==> src/rtl/vga_pixel_arbiter.sv <==
// Pixel-write arbiter for the VGA adapter: clears the frame buffer after reset,
// then forwards round-robin bursts from two sprite clients as registered writes.
module vga_pixel_arbiter #(
    parameter int         BURST        = 32,
    parameter int         SCREEN_W     = 160,
    parameter int         SCREEN_H     = 120,
    parameter logic [2:0] CLEAR_COLOUR = 3'd0
) (
    input  logic       clock,
    input  logic       resetn,
    input  logic       req0,
    input  logic       req1,
    input  logic [7:0] x0,
    input  logic [7:0] x1,
    input  logic [6:0] y0,
    input  logic [6:0] y1,
    input  logic [2:0] c0,
    input  logic [2:0] c1,
    output logic       gnt0,
    output logic       gnt1,
    output logic       done0,
    output logic       done1,
    output logic       plot,
    output logic [7:0] x,
    output logic [6:0] y,
    output logic [2:0] colour,
    output logic       busy
);

    localparam int            BW        = (BURST > 1) ? $clog2(BURST) : 1;
    localparam logic [BW-1:0] BEAT_LAST = BW'(BURST - 1);
    localparam logic [7:0]    X_LIM     = 8'(SCREEN_W);
    localparam logic [7:0]    X_LAST    = 8'(SCREEN_W - 1);
    localparam logic [6:0]    Y_LIM     = 7'(SCREEN_H);
    localparam logic [6:0]    Y_LAST    = 7'(SCREEN_H - 1);

    typedef enum logic [1:0] {
        CLEAR,
        IDLE,
        SERVE0,
        SERVE1
    } state_t;

    state_t        state, state_nxt;
    logic [7:0]    cx, cx_nxt;
    logic [6:0]    cy, cy_nxt;
    logic [BW-1:0] beat, beat_nxt;
    logic          last, last_nxt;
    logic          plot_nxt, done0_nxt, done1_nxt;
    logic [7:0]    x_nxt;
    logic [6:0]    y_nxt;
    logic [2:0]    colour_nxt;

    logic          sel;
    logic          req_s;
    logic [7:0]    x_s;
    logic [6:0]    y_s;
    logic [2:0]    c_s;

    // Both SERVE states share one datapath; sel picks the client being served.
    assign sel   = (state == SERVE1);
    assign req_s = sel ? req1 : req0;
    assign x_s   = sel ? x1 : x0;
    assign y_s   = sel ? y1 : y0;
    assign c_s   = sel ? c1 : c0;

    assign gnt0 = (state == SERVE0);
    assign gnt1 = (state == SERVE1);
    assign busy = (state == CLEAR);

    always_comb begin
        state_nxt  = state;
        cx_nxt     = cx;
        cy_nxt     = cy;
        beat_nxt   = beat;
        last_nxt   = last;
        plot_nxt   = 1'b0;
        x_nxt      = x;
        y_nxt      = y;
        colour_nxt = colour;
        done0_nxt  = 1'b0;
        done1_nxt  = 1'b0;

        case (state)
            CLEAR: begin
                plot_nxt   = 1'b1;
                x_nxt      = cx;
                y_nxt      = cy;
                colour_nxt = CLEAR_COLOUR;
                if (cx == X_LAST) begin
                    cx_nxt = '0;
                    if (cy == Y_LAST) begin
                        cy_nxt    = '0;
                        state_nxt = IDLE;
                    end else begin
                        cy_nxt = cy + 7'd1;
                    end
                end else begin
                    cx_nxt = cx + 8'd1;
                end
            end

            IDLE: begin
                beat_nxt = '0;
                // On a tie, last==1 means client 1 was served last, so client 0 wins.
                if (req0 && (!req1 || last)) begin
                    state_nxt = SERVE0;
                end else if (req1) begin
                    state_nxt = SERVE1;
                end
            end

            SERVE0, SERVE1: begin
                if (!req_s) begin
                    state_nxt = IDLE;
                    last_nxt  = sel;
                end else begin
                    x_nxt      = x_s;
                    y_nxt      = y_s;
                    colour_nxt = c_s;
                    plot_nxt   = (x_s < X_LIM) && (y_s < Y_LIM);
                    beat_nxt   = beat + BW'(1);
                    if (beat == BEAT_LAST) begin
                        state_nxt = IDLE;
                        last_nxt  = sel;
                        done0_nxt = !sel;
                        done1_nxt = sel;
                    end
                end
            end

            default: state_nxt = CLEAR;
        endcase
    end

    always_ff @(posedge clock or negedge resetn) begin
        if (!resetn) begin
            state  <= CLEAR;
            cx     <= '0;
            cy     <= '0;
            beat   <= '0;
            last   <= 1'b1;
            plot   <= 1'b0;
            x      <= '0;
            y      <= '0;
            colour <= '0;
            done0  <= 1'b0;
            done1  <= 1'b0;
        end else begin
            state  <= state_nxt;
            cx     <= cx_nxt;
            cy     <= cy_nxt;
            beat   <= beat_nxt;
            last   <= last_nxt;
            plot   <= plot_nxt;
            x      <= x_nxt;
            y      <= y_nxt;
            colour <= colour_nxt;
            done0  <= done0_nxt;
            done1  <= done1_nxt;
        end
    end

endmodule

==> config.mk <==
export PLATFORM = ihp-sg13g2
export DESIGN_NAME = vga_pixel_arbiter
export DESIGN_NICKNAME = d
export VERILOG_FILES = /design/src/rtl/vga_pixel_arbiter.sv
export SDC_FILE = /design/constraint.sdc
export NUM_CORES = 1
export LEC_CHECK = 0
export BUFFER_PORTS_ARGS = -buffer_cell sg13g2_buf_4
export CELL_PAD_IN_SITES_DETAIL_PLACEMENT = 0
export CELL_PAD_IN_SITES_GLOBAL_PLACEMENT = 1
export CORE_AREA = 18 18 112 184
export CTS_CLUSTER_DIAMETER = 200
export DETAILED_ROUTE_END_ITERATION = 6
export DIE_AREA = 0 0 130 202
export PLACE_DENSITY_LB_ADDON = 0.1
export SYNTH_ARGS = -nofsm -noshare
export SYNTH_HDL_FRONTEND = slang
export SYNTH_SLANG_ARGS = --single-unit
export TNS_END_PERCENT = 100
==> constraint.sdc <==
create_clock -name clock -period 1.2 [get_ports clock]
set_input_delay 0.24 -clock clock [delete_from_list [all_inputs] [get_ports clock]]
set_output_delay 0.24 -clock clock [all_outputs]
set_load 0.01 [all_outputs]
# After elaboration in Yosys (flattened, before gate mapping)
# Index checks and enable logic that the tools add are counted.
# word_totals
reg_bits,44
latch_bits,0
ram_bits,0
mem_bits_ro,0
in_bits,40
output_inout_bits,24
wordCells,73
n_memories,0
# op_classes
addsub,3
n_mul,0
div,0
magnitude_cmp,2
n_eq_ne,12
shifts,0
muxes,31
n_bitwise,0
reduce_logical,14
# ops
cell,n
two-way mux 8 bit,3
two-way mux 7 bit,3
case mux 8 bit (2 select lines),1
case mux 7 bit (2 select lines),1
two-way mux 2 bit,6
two-way mux 1 bit,10
case mux 5 bit (2 select lines),1
"adder 8 x 1 -> 8 bit, second input constant",1
"== test 8 bit, second input constant",1
"less-than comparator 8 bit, second input constant",1
AND reduction 2 bit,4
"adder 7 x 1 -> 7 bit, second input constant",1
"== test 7 bit, second input constant",1
"less-than comparator 7 bit, second input constant",1
two-way mux 3 bit,2
"!= test 2 x 1 -> 1 bit, second input constant",3
"!= test 3 bit, second input constant",2
case mux 2 bit (3 select lines),1
case mux 3 bit (2 select lines),1
"adder 5 x 1 -> 5 bit, second input constant",1
"== test 5 bit, second input constant",1
two-way mux 5 bit,1
"== test 2 bit, second input constant",2
AND reduction 4 bit,1
9 further kinds,12

# Depth between registers and ports, before layout
# depth
ltp_word,6
ltp_mapped,6
depth_no_buf,4

# Least setup slack after synthesis
# No wires, ideal clock.
# synth_timing
path_kind,reg2reg
startpoint,register state[1]
endpoint,register x[3]
setup_time_ns,0.118
arrival_time_ns,0.848
required_time_ns,1.082
setup_slack_ns,0.234
path_stages_with_launch,6
path_buffers,2
period_less_slack_ns,0.966
path_cell_list,dfrbpq_1 -> buf_8 -> nor2b_2 -> a21oi_2 -> buf_8 -> mux2_1
# synth_between
elab_chain_cells,4
elab_cells_between_ends,11
classes_between,eq/ne (3); mux (4); reduce/logical (4)
# synth_rtl
item,line_no,rtl
from (decl),44,"state_t state, state_nxt;"
from (signal assigned),150,state <= state_nxt;
== test 2 bit (*),-,
net gnt0,19,"output logic gnt0,"
OR reduction 2 bit (*),84,case (state)
!= test 2 bit (no source line) / nonzero test 2 bit (equally long branches),-,
AND reduction 2 bit (no source line),-,
to (signal assigned),156,x <= x_nxt;
to (decl),24,"output logic [7:0] x,"
# The timed path passes the listed nets; every way through them passes the cells marked *. The select of a mux whose other input is x is not followed.
# A chain may end at the register's enable or synchronous reset.

# Worst setup path after layout
# layout_timing
startpoint,register cx[2]
endpoint,register cy[2]
# layout_between
elab_chain_cells,2
# layout_rtl
item,line_no,rtl
from (decl),45,"logic [7:0] cx, cx_nxt;"
from (signal assigned),151,cx <= cx_nxt;
== test 8 bit,90,if (cx == X_LAST) begin
AND reduction 2 bit (no source line),-,
to (signal assigned),152,cy <= cy_nxt;
to (decl),46,"logic [6:0] cy, cy_nxt;"
# No other way between the ends.

==> impl_metrics.env <==
export IMPL_synthesis_area_um2=4470
export IMPL_grt_max_degree=9
export IMPL_cts_htree_levels=3
export IMPL_holdBufCountCts=0
export IMPL_slew_violations=0
export IMPL_maxSlewHeadroom_pct=90.1
export IMPL_diodes=0
export IMPL_peakVddDrop_v=0.00684
export IMPL_final_cells=371
export IMPL_hold_viol_final=0
export IMPL_grt_pass1_vias=2339
export IMPL_max_stage_delay_ns=0.24
export IMPL_cts_setup_buffers=0
export IMPL_reg2regPathDepth=4
export IMPL_post_dp_hpwl_um=9090
export IMPL_row_count=43
export IMPL_core_area_um2=15200
export IMPL_vias=2244
export IMPL_crit_path_end_kind="flip-flop"
export IMPL_critPathMaxFanout=8
export IMPL_wl_um=11100
export IMPL_finalSetupViolations=0
export IMPL_insertion_delay_ns=0.18
export IMPL_synth_area_per_cell_um2=16.7
export IMPL_cp_slowest_cell="and3_1"
export IMPL_ant_nets=0
export IMPL_drt_iter0_drc=107
export IMPL_grt_use_total_pct=6.07
export IMPL_gp_congestion=0.500
export IMPL_cts_sinks=44
export IMPL_fin_ws_ns=0.0538
export IMPL_portBuffers=63
export IMPL_critPathRequiredTime_ns=1.26
export IMPL_hold_ws_ns=0.243
export IMPL_place_ws_ns=0.0780
export IMPL_min_path_cells=2
export IMPL_setup_tns_ns=0
export IMPL_die_x_um=130
export IMPL_grt_ovfl_total=0
export IMPL_drt_pass1_iter_count=5
export IMPL_drv_cap=0
export IMPL_ios=64
export IMPL_num_fill_cells=1013
export IMPL_hold_path_class="in2reg"
export IMPL_die_y_um=202
export IMPL_nets=409
export IMPL_min_from="req0"
export IMPL_ys_seq_area_share_pct=48.2
export IMPL_min_delay_worst_endpoint="state[0]"
export IMPL_place_inst=358
export IMPL_power_leakage_nw=616
export IMPL_grt_pass1_wl_um=17000
export IMPL_cts_tree="built"
export IMPL_drive_above_1_share_pct=23.2
export IMPL_status="completed"
export IMPL_drv_fanout=0
export IMPL_synth_area_leaders="dfrbpq_1 (48%), mux2_1 (9.7%), a21oi_1 (5.5%)"
export IMPL_final_common_cell="buf_4"
export IMPL_arrival_ns=1.20
export IMPL_fin_skew_ns=0.00427
export IMPL_ys_types=29
export IMPL_root_buffer="buf_8"
export IMPL_worst_setup_path_start_kind="flip-flop"
export IMPL_r2r_end="cy[2]"
export IMPL_clock_path_buffers=2
export IMPL_initial_utilization_pct=29.4
export IMPL_antenna_found_initial=0
export IMPL_tightest_slew_ns=0.248
export IMPL_synth_area_leader_cell="dfrbpq_1"
export IMPL_numCtsBuffers=9
export IMPL_fin_crit_ns=1.15
export IMPL_syn_inst=268
export IMPL_area_growth_pct=29.3
export IMPL_powerDensity_nw_per_um2=1030
export IMPL_rr_startpoint="cx[2]"
export IMPL_synth_nets=308
export IMPL_fp_dieArea_um2=26300
export IMPL_rrSetupSlack_ns=0.05
export IMPL_crit_chain="and4_1, and3_1, nand4_1, xnor2_1"
export IMPL_final_cell_mix="buf_4 (63), dfrbpq_1 (44), buf_1 (31), a21oi_1 (27)"
export IMPL_max_freq_mhz=872
export IMPL_drc_errors=0
export IMPL_rsz0062_at_grt="false"
export IMPL_synth_seq_cells=44
export IMPL_wl_per_cell_um=29.8
export IMPL_synth_top_area_share_pct=48.2
export IMPL_critical_path_class="reg2reg"
export IMPL_period_share_pct=95.5
export IMPL_taps=0
export IMPL_vias_per_cell=6.05
export IMPL_yosysWarningCount=1
export IMPL_clkSlewWorstSetupHoldPaths_ns=0.03
## through the flow
stage          cell area [µm²]  total power [mW]  utilization (%)
2_1_floorplan             4470              4.15                -
3_3_place_gp              5550              5.06             36.5
3_5_place_dp              5550              5.05             36.5
4_1_cts                   5780              6.04             38.0
5_1_grt                   5780              6.32             38.0
6_report                  5780              5.95             38.0
## report_power, final
part / internal [mW] / switching, mW
clock network: 0.561 / 0.399
registers: 2.67 / 0.237
logic: 1.10 / 0.981
## kinds of logic (layout without fill, tap and decap cells)
logic type | after synthesis | count (layout) | synth area share (%)
AO/OA/AOI/OAI | 70 | 70 | 15.5
XOR/XNOR | 10 | 10 | 3.24
buffers and inverters | 27 | 130 | 5.11
flip-flops | 44 | 44 | 48.2
multiplexers | 24 | 24 | 9.73
AND/OR/NAND/NOR | 93 | 93 | 18.2
## critical path, delay by kind of cell, from the launching register on
family	cells	cell delay [ns]
DFF	1	0.21
and+or+nand+nor	3	0.68
xor gates and xnor gates	1	0.13
## metal layers
metal / up-vias / wire (µm) / global-route usage (%)
Metal1: 1184 / - / -
Metal2: 1023 / 6520 / 17.4
Metal4: 0 / 292 / 0
Metal3: 37 / 4260 / 8.11
Metal5: - / 0 / 0
## layout make-up
cell class / count / area (µm²) / area share, %
flip-flops and latches: 44 / 2160 / 37.3
inverters: 12 / 65.3 / 1.13
clock buffers: 9 / 212 / 3.67
clock inverters: 4 / 21.8 / 0.376
multi-input cells: 197 / 2090 / 36.1
repair buffers: 105 / 1240 / 21.4
## flip-flops by register name (all words and copies together), names as in the netlist
register and flops:
last 1, plot 1, cx 8, done0 1, done1 1, y 7
beat 5, x 8, colour 3, cy 7, state 2
## what timing repair did
action | in CTS | in global routing
resized for setup | 0 | 2
hold endpoints to repair | 0 | 0
setup endpoints to repair | 0 | 2
## worst max-delay path by stage
| stage | endpoint | depth (start not counted) | start |
|---|---|---|---|
| global route | cy[2] | 4 | cx[2] |
| CTS | gnt0 | 4 | state[0] |
| detailed placement | cy[2] | 4 | cx[2] |
| floorplan | x[3] | 5 | state[1] |
| global placement | cy[2] | 4 | cx[2] |
| finish | cy[2] | 4 | cx[2] |
## synthesized netlist by cell type
cell,count
inv_1,12
o21ai_1,24
nor2_1,17
and4_1,2
nor3_1,3
mux2_1,24
nor4_1,1
a221oi_1,4
and3_1,1
a21oi_2,1
xnor2_1,8
nand3_1,8
buf_1,9
nor2b_1,5
dfrbpq_1,44
buf_8,3
buf_2,3
nand2_1,21
nor2b_2,1
nand2b_1,8
a21o_1,3
and2_1,14
nor2_2,1
xor2_1,2
a22oi_1,11
or2_1,1
a21oi_1,27
nand3b_1,1
nand4_1,9
Power figures use the tool's default switching activity.
